### src/rtl/adder_arbiter.sv
// Round-robin arbiter sharing a single 8-bit carry-lookahead adder among NREQ
// requesters, with a one-entry registered result stage (sum tagged by requester id).

module adder (
   input  logic a0, a1, a2, a3, a4, a5, a6, a7,
   input  logic b0, b1, b2, b3, b4, b5, b6, b7,
   input  logic ci,
   output logic q0, q1, q2, q3, q4, q5, q6, q7, q8
);
   logic [7:0] a;
   logic [7:0] b;
   logic [7:0] p;
   logic [7:0] g;
   logic [8:0] c;
   logic       pp;

   assign a = {a7, a6, a5, a4, a3, a2, a1, a0};
   assign b = {b7, b6, b5, b4, b3, b2, b1, b0};

   genvar gi;
   generate
      for (gi = 0; gi < 8; gi++) begin : g_pg
         assign p[gi] = a[gi] ^ b[gi];
         assign g[gi] = a[gi] & b[gi];
      end
   endgenerate

   // Every carry is a flat sum of generate terms gated by propagate chains,
   // so no carry depends on a lower carry.
   always_comb begin
      c  = '0;
      pp = 1'b0;
      c[0] = ci;
      for (int i = 0; i < 8; i++) begin
         c[i+1] = g[i];
         pp = p[i];
         for (int j = i - 1; j >= 0; j--) begin
            c[i+1] = c[i+1] | (pp & g[j]);
            pp = pp & p[j];
         end
         c[i+1] = c[i+1] | (pp & ci);
      end
   end

   assign {q7, q6, q5, q4, q3, q2, q1, q0} = p ^ c[7:0];
   assign q8 = c[8];
endmodule

module adder_arbiter #(
   parameter int NREQ = 4,
   parameter int IDW  = $clog2(NREQ)
) (
   input  logic              clk,
   input  logic              rst,
   input  logic [NREQ-1:0]   req_valid,
   output logic [NREQ-1:0]   req_ready,
   input  logic [8*NREQ-1:0] req_a,
   input  logic [8*NREQ-1:0] req_b,
   output logic              rsp_valid,
   input  logic              rsp_ready,
   output logic [8:0]        rsp_sum,
   output logic [IDW-1:0]    rsp_id
);
   logic [IDW-1:0] ptr_reg;
   logic [IDW-1:0] sel;
   logic           found;
   logic           slot_free;
   logic           accept;
   logic [7:0]     a_sel;
   logic [7:0]     b_sel;
   logic [8:0]     sum;
   logic [IDW-1:0] ptr_next;
   int             idx;

   assign slot_free = !rsp_valid || rsp_ready;

   // First valid requester scanning upward from ptr_reg, wrapping at NREQ.
   always_comb begin
      sel   = '0;
      found = 1'b0;
      idx   = 0;
      for (int off = 0; off < NREQ; off++) begin
         idx = int'(ptr_reg) + off;
         if (idx >= NREQ) idx = idx - NREQ;
         if (!found && req_valid[idx]) begin
            sel   = IDW'(idx);
            found = 1'b1;
         end
      end
   end

   always_comb begin
      req_ready = '0;
      if (!rst && found && slot_free) req_ready[sel] = 1'b1;
   end

   assign accept = !rst && found && slot_free;

   always_comb begin
      a_sel = 8'h00;
      b_sel = 8'h00;
      for (int i = 0; i < NREQ; i++) begin
         if (sel == IDW'(i)) begin
            a_sel = req_a[8*i +: 8];
            b_sel = req_b[8*i +: 8];
         end
      end
   end

   adder u_adder (
      .a0(a_sel[0]), .a1(a_sel[1]), .a2(a_sel[2]), .a3(a_sel[3]),
      .a4(a_sel[4]), .a5(a_sel[5]), .a6(a_sel[6]), .a7(a_sel[7]),
      .b0(b_sel[0]), .b1(b_sel[1]), .b2(b_sel[2]), .b3(b_sel[3]),
      .b4(b_sel[4]), .b5(b_sel[5]), .b6(b_sel[6]), .b7(b_sel[7]),
      .ci(1'b0),
      .q0(sum[0]), .q1(sum[1]), .q2(sum[2]), .q3(sum[3]), .q4(sum[4]),
      .q5(sum[5]), .q6(sum[6]), .q7(sum[7]), .q8(sum[8])
   );

   assign ptr_next = (sel == IDW'(NREQ - 1)) ? '0 : sel + 1'b1;

   always_ff @(posedge clk or posedge rst) begin
      if (rst) begin
         rsp_valid <= 1'b0;
         rsp_sum   <= 9'h000;
         rsp_id    <= '0;
         ptr_reg   <= '0;
      end else if (accept) begin
         rsp_valid <= 1'b1;
         rsp_sum   <= sum;
         rsp_id    <= sel;
         ptr_reg   <= ptr_next;
      end else if (rsp_ready) begin
         rsp_valid <= 1'b0;
      end
   end
endmodule
### config.mk
export PLATFORM = asap7
export DESIGN_NAME = adder_arbiter
export DESIGN_NICKNAME = d
export VERILOG_FILES = /design/src/rtl/adder_arbiter.sv
export SDC_FILE = /design/constraint.sdc
export NUM_CORES = 1
export LEC_CHECK = 0
export BUFFER_PORTS_ARGS = -buffer_cell BUFx2_ASAP7_75t_R
export CAP_MARGIN = 20
export CORE_ASPECT_RATIO = 1.2
export CORE_MARGIN = 3
export CORE_UTILIZATION = 46
export CORNER = TC
export CTS_BUF_LIST = BUFx4_ASAP7_75t_R BUFx8_ASAP7_75t_R
export DETAILED_ROUTE_END_ITERATION = 12
export PLACE_DENSITY = 0.83
export RECOVER_POWER = 50
export SKIP_LAST_GASP = 1
export SYNTH_ARGS = -nofsm -noshare
export SYNTH_HDL_FRONTEND = slang
export SYNTH_SLANG_ARGS = --single-unit
### constraint.sdc
# times in ps, capacitances in fF
create_clock -name clk -period 472 [get_ports clk]
set_clock_uncertainty 20 [all_clocks]
set_input_delay 47.2 -clock clk [delete_from_list [all_inputs] [get_ports clk]]
set_output_delay 47.2 -clock clk [all_outputs]
set_load 5 [all_outputs]
==> results of run 1 <==
## what timing repair did
action,in CTS,in global routing
hold endpoints to repair,14,0
hold buffers,1,0
endpoints found under the setup margin,0,0
## cell type report
class | count | area, um2
fill | 360 | 24.3
sequential | 14 | 5.31
inverter | 20 | 0.904
timing repair buffer | 99 | 7.67
tap | 64 | 1.87
clock buffer | 4 | 0.481
tie | 14 | 0.612
multi-input combinational | 188 | 23.2
## worst reg2reg max path, stage delays in order, from the launching register on
cell and delay (ps):
DFFASRHQNx1 79, AND2x2 33, AO21x1 26, AO221x1 39
BUFx6f 27, AO211x2 29, OA31x2 34, XNOR2x1 31
OR3x1 33, OA21x2 28, OR4x1 38, OA211x2 38
## logic make-up (layout without fill, tap and decap cells)
family,after synthesis,count (layout)
AOI/OAI and AO/OA,103,103
and+or+nand+nor,72,72
other,1,14
xor gates and xnor gates,10,10
DFF,14,14
buffers and inverters,38,123
adders and majority gates,3,3
## metrics by stage
step / hold WS, ps / setup slack [ps]
after floorplan: 35.9 / 32.1
after global placement: 43.9 / 26.2
after detailed placement: 45.5 / 16.7
after CTS: 5.16 / 14.3
after global routing: 5.35 / 0.771
final: 5.40 / 12.1
## power by group through the flow
| stage | combinational [mW] | sequential [mW] | clock (mW) |
|---|---|---|---|
| 2_1_floorplan | 0.343 | 0.0664 | 0 |
| 3_3_place_gp | 0.388 | 0.0668 | 0 |
| 3_5_place_dp | 0.393 | 0.0669 | 0 |
| 4_1_cts | 0.394 | 0.0660 | 0.0302 |
| 5_1_grt | 0.411 | 0.0670 | 0.0313 |
| 6_report | 0.391 | 0.0659 | 0.0303 |
## routing by layer
| layer | up-vias | GRT usage [%] |
|---|---|---|
| M4 | 56 | 4.10 |
| M2 | 1386 | 8.53 |
| M7 | - | 0 |
| M5 | 0 | 3.60 |
| M3 | 158 | 8.79 |
| M6 | 0 | 0 |
| M1 | 1052 | - |
## cell usage after synthesis, types with 2 or more instances
library cell / count
AND2x2: 32
OR4x1: 4
AND3x1: 5
AO221x1: 2
OA21x2: 13
BUFx4f: 2
INVx1: 18
AOI211x1: 12
NAND2x1: 14
AO21x1: 21
NOR2x1: 4
DFFASRHQNx1: 14
AOI21x1: 6
OR2x2: 2
INVx2: 2
BUFx3: 5
OR3x1: 8
XNOR2x2: 5
BUFx2: 8
OAI21x1: 2
XOR2x2: 4
BUFx6f: 2
AO211x2: 17
OA211x2: 22
AOI22x1: 2
NAND3x1: 2
OA31x2: 3
FAx1: 2
## how the worst max path moves through the flow
stage / cells past startpoint / slack, ps / startpoint / endpoint
4_1_cts: 11 / 14 / ptr_reg[1] / rsp_sum[7]
5_1_grt: 11 / 0.8 / ptr_reg[1] / rsp_sum[7]
6_report: 11 / 12 / ptr_reg[1] / rsp_sum[7]
3_3_place_gp: 11 / 26 / ptr_reg[1] / rsp_sum[7]
3_5_place_dp: 11 / 17 / ptr_reg[1] / rsp_sum[7]
2_1_floorplan: 12 / 32 / ptr_reg[1] / rsp_sum[7]
==> results.yml, run 1 <==
status:
  status: "finished clean"
finish:
  areaGrowthSynthToFinish_pct: 28.1
  design_area_um2: 40.1
  most-common-layout-cells: "BUFx2, AND2x2, OA211x2"
  layout.nets: 413
  largest_reg_flops: 9
  utilization_pct: 62.2
  stdcell_count: 403
  num_antenna_cells: 0
  layout-drive-gt1-share_pct: 60.5
  final_common_cell: "BUFx2"
place:
  routabilityCongestion: 0.528
  place_inst: 398
  hpwl_um: 757
  placed_area_um2: 39.5
  port_buffers: 86
synth:
  synth-simple-area-share_pct: 20.8
  netlist.area_leader.share_pct: 17.0
  synth_comb_area_leader: "compound AO/OA/AOI/OAI gates"
  synth_area_um2: 31.3
  synthXorXnorAreaFrac_pct: 5.17
  synth_top_flop_cell: "DFFASRHQNx1"
  yosys_warnings: 1
  yosysTopAreaCell: "DFFASRHQNx1"
  async_reset_ff_share_pct: 100
  ys_types: 36
  syn_avg_cell_area_um2: 0.130
  synth_area_leaders: "DFFASRHQNx1, AO211x2, AND2x2, OA211x2, AOI211x1"
  synth_compound_area_share_pct: 46.5
  ys_seq_area_share_pct: 17.0
  syn_inst: 241
  ys_ff_latch: 14
  yosys.area_share.adder_pct: 1.72
sta:
  finalMaxSlewViolations: 0
  max_slew_margin_pct: 52.3
  min_period_ps: 460
  tns_ps: 0
  rsz0062_at_grt: "false"
  fin_crit_sh_pct: 97.4
  tightest_slew_ps: 153
  fmax_mhz: 2170
  setup_viol: 0
  hold_viol: 0
die:
  die_w_um: 13.5
  coreArea_um2: 64.4
  num_rows: 32
  die_area_um2: 203
  die_y_um: 15.0
  initial_core_util_pct: 48.6
  io_pins: 87
setup_path:
  reg2reg_to: "rsp_sum[7]"
  slowest_stage: "DFFASRHQNx1"
  crit_path_end_kind: "flip-flop"
  crit_type: "reg2reg"
  r2r_slack_ps: 12
  slowest_delay_ps: 79
  reg2reg_from: "ptr_reg[1]"
  start_kind: "flip-flop"
  critPathBufInv: 1
  cp.required_ps: 497
  crit_family: "compound AO/OA/AOI/OAI gates"
  r2r_cells: 11
  path_cells: "AND2x2 > AO21x1 > AO221x1 > BUFx6f > AO211x2 > OA31x2 > XNOR2x1 > OR3x1 > OA21x2 > OR4x1 > OA211x2"
  crit_fanout: 13
  cp.arrival_ps: 484
detailed_routing:
  drc: 0
  drtPass1Iterations: 2
  drt_iter0_markers: 56
  ant_nets: 0
  wl_per_cell_um: 2.13
  top_layer_used: "M5"
  m2Wirelength_um: 245
  wl_m4_um: 151
  m3_length_um: 357
  vias: 2652
  wirelength_um: 860
  routed_via_density: 6.58
worst_hold_path:
  hp-class: "in2reg"
  hold-path-cell-count: 3
  min-delay-start: "rsp_ready"
  min_to: "rsp_valid"
power:
  fin_total_pwr_mw: 0.487
  power_frac_clock_pct: 6.2
  leakage_nw: 28.0
  intPower_mw: 0.273
  p_seq_share_pct: 13.5
  max-vdd-ir-drop_uv: 2790
  power.density_mw_per_mm2: 12200
  switching_share_pct: 44.1
  p_sw_mw: 0.215
  p_comb_share_pct: 80.3
global_routing:
  grt_pass1_vias: 2599
  grt_pass1_wl_um: 1310
  grtUsageTotal_pct: 5.02
  grt-ovfl-total: 0
  grt_max_degree: 36
clock_tree:
  clock_latency_ps: 50
  cts_tree: "done"
  clkTransAtPathRegs_ps: 18
  cts_resized: 0
  clkSinkCount: 14
  postCtsSetupBuffers: 0
  clk_path_buf_depth: 2
  cts_made_buffers: 3
  h-tree-depth: 1
  cts_root_buffer: "BUFx4"
flow_run:
  cap_violations: 0
No activity file was read; power rests on OpenSTA's default activity.
==> inputs of run 2 (changes only) <==
--- a/config.mk
+++ b/config.mk
@@ -5,7 +5,7 @@
 export SDC_FILE = /design/constraint.sdc
 export NUM_CORES = 1
 export LEC_CHECK = 0
-export BUFFER_PORTS_ARGS = -buffer_cell BUFx2_ASAP7_75t_R
+export BUFFER_PORTS_ARGS = -buffer_cell BUFx4_ASAP7_75t_R
 export CAP_MARGIN = 20
 export CORE_ASPECT_RATIO = 1.2
 export CORE_MARGIN = 3
==> run 2 against run 1 <==
  * Worst setup slack gained 3.9 ps
  * Cell area grew 5.9%
  * Via count decreased by 1.1%
  * Sequential cell count unchanged
  * Cell count stayed put
  * Critical endpoint unchanged
  * Critical path type unchanged
  * Fmax increased by 0.85%
  * Die area stayed put
==> results.yml, run 2 (same netlist as run 1, synthesis figures left out) <==
clock_tree:
  cts_hold_buffers: 0
  clkTransAtPathRegs_ps: 16
  clk_path_buf_depth: 2
  clock_latency_ps: 48
  cts_resized: 0
  cts_root_buffer: "BUFx4"
  clkSinkCount: 14
  cts_made_buffers: 3
  cts_tree: "done"
  h-tree-depth: 1
die:
  die_w_um: 13.5
  num_rows: 32
  coreArea_um2: 64.4
  die_area_um2: 203
  die_y_um: 15.0
  initial_core_util_pct: 48.6
  io_pins: 87
global_routing:
  grt_max_degree: 36
  grtUsageTotal_pct: 4.96
  grt_pass1_vias: 2610
  grt_pass1_wl_um: 1300
  grt-ovfl-total: 0
detailed_routing:
  wl_per_cell_um: 2.11
  vias: 2624
  ant_nets: 0
  routed_via_density: 6.51
  wirelength_um: 850
  drt_iter0_markers: 85
  drtPass1Iterations: 4
  drc: 0
place:
  dpl_worst_slack_ps: 14.8
  placed_area_um2: 42.0
  place_inst: 398
  port_buffers: 86
  routabilityCongestion: 0.530
  hpwl_um: 758
finish:
  num_antenna_cells: 0
  largest_reg_flops: 9
  areaGrowthSynthToFinish_pct: 35.7
  layout-drive-gt1-share_pct: 60.5
  final_common_cell: "BUFx4"
  design_area_um2: 42.4
  fillCellCount: 370
  utilization_pct: 65.9
  layout.nets: 414
  stdcell_count: 403
  most-common-layout-cells: "BUFx4, AND2x2, OA211x2"
sta:
  fmax_mhz: 2190
  holdWs_ps: 12.7
  finalMaxSlewViolations: 0
  setup_viol: 0
  setup_ws_ps: 16.0
  rsz0062_at_grt: "false"
  max_slew_margin_pct: 52.4
  hold_viol: 0
  fin_crit_sh_pct: 96.6
  min_period_ps: 456
  tightest_slew_ps: 152
  tns_ps: 0
setup_path:
  cp.arrival_ps: 480
  reg2reg_from: "ptr_reg[1]"
  cp.required_ps: 496
  crit_path_end_kind: "flip-flop"
  slowest_delay_ps: 76
  critPathBufInv: 1
  crit_type: "reg2reg"
  path_cells: "AND2x2 > AO21x1 > AOI221x1 > BUFx6f > AOI211x1 > AO21x1 > AO221x1 > AND2x2 > OA21x2 > OR4x1 > OA211x2"
  start_kind: "flip-flop"
  r2r_cells: 11
  crit_family: "compound AO/OA/AOI/OAI gates"
  slowest_stage: "DFFASRHQNx1"
  reg2reg_to: "rsp_sum[7]"
  crit_fanout: 22
  r2r_slack_ps: 16
status:
  status: "finished clean"
worst_hold_path:
  hold-path-cell-count: 3
  min-delay-start: "rsp_ready"
  hp-class: "in2reg"
  min_to: "rsp_valid"
power:
  power.density_mw_per_mm2: 11700
  fin_total_pwr_mw: 0.496
  leakage_nw: 32.3
  max-vdd-ir-drop_uv: 2730
flow_run:
  cap_violations: 0
## run 2: cell count changes in the layout (fill, tap and decap cells not counted)
| cell | before | now |
|---|---|---|
| BUFx3 | 6 | 9 |
| BUFx6f | 5 | 4 |
| BUFx2 | 88 | 1 |
| BUFx8 | 1 | 0 |
| BUFx4 | 3 | 89 |
## run 2: worst reg2reg max path, delay by kind of cell (launching register included)
family,cells,stage delay (ps)
buf+inv,1,39
simple gates,3,95
flops,1,76
compound gates,7,221
## run 2: timing repair
| action | CTS | global route |
|---|---|---|
| setup buffers | 0 | 2 |
| setup endpoints to repair | 0 | 2 |
| endpoints found under the hold margin | 0 | 0 |
## run 2: worst max-delay path by stage
stage | start | endpoint | depth (start not counted)
finish | ptr_reg[1] | rsp_sum[7] | 11
floorplan | ptr_reg[1] | rsp_sum[7] | 12
global placement | ptr_reg[1] | rsp_sum[7] | 11
detailed placement | ptr_reg[1] | rsp_sum[7] | 11
global route | ptr_reg[1] | rsp_sum[3] | 11
CTS | ptr_reg[1] | rsp_sum[7] | 11
## run 2: cell type report
cell class | instances | area, um2 | area share (%)
tap | 64 | 1.87 | 4.40
sequential | 14 | 5.31 | 12.5
timing repair buffer | 100 | 10.2 | 24.1
inverter | 20 | 0.904 | 2.13
clock buffer | 3 | 0.306 | 0.722
tie | 14 | 0.612 | 1.44
multi-input combinational | 188 | 23.2 | 54.7
## run 2: per-layer routing
layer	track usage [%]	vias to the layer above	routed length [um]
M2	8.20	1367	236
M1	-	1054	-
M6	0	0	0
M4	4.22	50	149
M3	8.82	153	370
M5	3.48	0	94
M7	0	-	0
## run 2: where the power goes
group          total (mW)  switching (mW)  internal (mW)
clock              0.0217          0.0103         0.0115
sequential         0.0657         0.00862         0.0571
combinational       0.408           0.194          0.214
total               0.496           0.213          0.283
==> inputs of run 3 (changes only) <==
--- a/config.mk
+++ b/config.mk
@@ -13,9 +13,11 @@
 export CORNER = TC
 export CTS_BUF_LIST = BUFx4_ASAP7_75t_R BUFx8_ASAP7_75t_R
 export DETAILED_ROUTE_END_ITERATION = 12
-export PLACE_DENSITY = 0.83
+export PLACE_DENSITY = 0.84
 export RECOVER_POWER = 50
 export SKIP_LAST_GASP = 1
 export SYNTH_ARGS = -nofsm -noshare
 export SYNTH_HDL_FRONTEND = slang
+export SYNTH_HIERARCHICAL = 1
+export SYNTH_MINIMUM_KEEP_SIZE = 0
 export SYNTH_SLANG_ARGS = --single-unit
==> run 3 against run 2 <==
  * The run now ends with setup timing unresolved
  * Register-to-register slack worse by 19 ps
  * Worst setup slack worse by 19 ps
  * Fmax is 4.1% lower
  * Critical endpoint is now rsp_sum[6]
  * Largest cell class unchanged
  * Largest power group unchanged
==> results.yml, run 3 <==
synth:
  syn_inst: 227
  syn_avg_cell_area_um2: 0.129
  yosys_warnings: 33
  synth_top_flop_cell: "DFFASRHQNx1"
  async_reset_ff_share_pct: 100
  ys_ff_latch: 14
  netlist.area_leader.share_pct: 18.1
  ys_seq_area_share_pct: 18.1
  synth_area_leaders: "DFFASRHQNx1, AOI21x1, OA211x2, AOI211x1, OA21x2"
  yosysTopAreaCell: "DFFASRHQNx1"
  synth_common_cells: "AOI21x1, OA211x2, INVx1"
  ys_types: 34
  synth_area_um2: 29.3
status:
  violations: "setup timing"
  status: "finished, violations left"
die:
  die_w_um: 13.3
  num_rows: 31
  io_pins: 87
  initial_core_util_pct: 48.4
  die_y_um: 14.7
  die_area_um2: 196
  coreArea_um2: 60.6
detailed_routing:
  wl_per_cell_um: 2.13
  routed_via_density: 6.36
  drc: 0
  drt_iter0_markers: 85
  wl_m4_um: 191
  m3_length_um: 403
  wirelength_um: 883
  drtPass1Iterations: 4
  m2Wirelength_um: 233
  ant_nets: 0
  vias: 2633
clock_tree:
  clk_path_buf_depth: 2
  clkTransAtPathRegs_ps: 20
  cts_made_buffers: 3
  clkSinkCount: 14
  cts_root_buffer: "BUFx4"
  cts_hold_buffers: 0
  h-tree-depth: 1
  clock_latency_ps: 50
  cts_tree: "done"
global_routing:
  gr-max-usage-layer: "M3"
  use_m4_pct: 5.61
  grt-ovfl-total: 0
  grt_pass1_wl_um: 1370
  grtUsageTotal_pct: 5.47
  grt_pass1_vias: 2616
  grt_use_m2_pct: 8.59
  m3_usage_pct: 10.6
  grt_max_degree: 34
finish:
  areaGrowthSynthToFinish_pct: 48.1
  layout.nets: 428
  utilization_pct: 71.6
  largest_reg_flops: 9
  stdcell_count: 414
  fillCellCount: 341
  num_antenna_cells: 0
  most-common-layout-cells: "BUFx4, AOI21x1, OA211x2"
  layout-drive-gt1-share_pct: 62.5
  final_common_cell: "BUFx4"
setup_path:
  cp.required_ps: 484
  r2r_slack_ps: -3
  r2r_cells: 13
  reg2reg_from: "ptr_reg[1]"
  crit_fanout: 8
  crit_path_end_kind: "flip-flop"
  start_kind: "flip-flop"
  reg2reg_to: "rsp_sum[6]"
  cp.arrival_ps: 487
  crit_type: "reg2reg"
sta:
  max_slew_margin_pct: 69.3
  min_period_ps: 475
  tns_ps: -4.56
  hold_viol: 0
  fmax_mhz: 2100
  fin_crit_sh_pct: 101
  rsz0062_at_grt: "true"
  tightest_slew_ps: 98.1
  finalMaxSlewViolations: 0
  setup_viol: 2
  setup_ws_ps: -3.38
power:
  intPower_mw: 0.319
  p_sw_mw: 0.226
  p_comb_share_pct: 82.9
  leakage_nw: 34.8
  power.density_mw_per_mm2: 12600
  power_frac_clock_pct: 5.5
  p_seq_share_pct: 11.6
  switching_share_pct: 41.5
  max-vdd-ir-drop_uv: 2830
place:
  port_buffers: 86
  hpwl_um: 794
  routabilityCongestion: 0.536
  place_inst: 400
  dpl_worst_slack_ps: -8.98
worst_hold_path:
  hp-class: "in2async"
flow_run:
  cap_violations: 0
[run 3: metal layers]
layer,vias up,part of all wire (%)
M5,0,6.1
M1,1054,-
M3,157,46
M2,1385,26
M7,-,0
M4,37,22
M6,0,0
[run 3: critical path: stages, from the launching register on]
cell,delay [ps]
DFFASRHQNx1,77
AND2x2,31
OA21x2,23
AO221x2,40
BUFx6f,24
AOI211x1,18
AOI21x1,20
AO222x2,44
OA211x2,41
AOI21x1,18
FAx1,22
XOR2x2,37
OR2x2,19
OA21x2,21
[run 3: worst max path at each step]
stage | cells after the start | slack [ps] | from | endpoint
after floorplan | 15 | -21 | ptr_reg[1] | rsp_sum[6]
after global placement | 14 | 2 | ptr_reg[1] | rsp_sum[6]
after detailed placement | 14 | -9 | ptr_reg[1] | rsp_sum[6]
after CTS | 13 | -3 | ptr_reg[1] | rsp_sum[6]
after global routing | 13 | -16 | ptr_reg[1] | rsp_sum[6]
final | 13 | -3 | ptr_reg[1] | rsp_sum[6]
[run 3: cell families after synthesis]
| kind of cell | Yosys count | share of synthesized area, % |
|---|---|---|
| flip-flops | 14 | 18.1 |
| buffers and inverters | 48 | 10.5 |
| AO/OA/AOI/OAI | 117 | 50.8 |
| other | 2 | 0.299 |
| AND/OR/NAND/NOR | 30 | 11.1 |
| adder cells (fa/ha/maj) | 6 | 3.68 |
| XOR/XNOR | 10 | 5.47 |
[run 3: repair_timing]
action | 4_1_cts | 5_1_grt
setup buffers | 4 | 6
endpoints found under the setup margin | 5 | 6
pin swaps | 3 | 3
resized for setup | 4 | 2
[run 3: power by group through the flow]
stage / sequential, mW / combinational, mW / clock, mW
final: 0.0633 / 0.452 / 0.0299
after global routing: 0.0643 / 0.475 / 0.0309
after CTS: 0.0638 / 0.445 / 0.0299
after detailed placement: 0.0650 / 0.436 / 0
after global placement: 0.0643 / 0.431 / 0
after floorplan: 0.0640 / 0.346 / 0
[run 3: area by class of cell]
type	instances	area [um2]	area share, %
multi-input combinational	163	20.8	48.1
inverter	27	1.20	2.76
timing repair buffer	128	13.0	30.1
clock buffer	4	0.481	1.11
sequential	14	5.31	12.2
tap	62	1.81	4.17
tie	16	0.700	1.61
[run 3: through the flow]
step,power (mW),hold WS (ps),instance area (um2)
2_1_floorplan,0.410,35.9,30.4
3_3_place_gp,0.495,47.9,41.9
3_5_place_dp,0.501,49.6,41.9
4_1_cts,0.538,4.34,42.8
5_1_grt,0.570,10.3,43.4
6_report,0.545,9.67,43.4
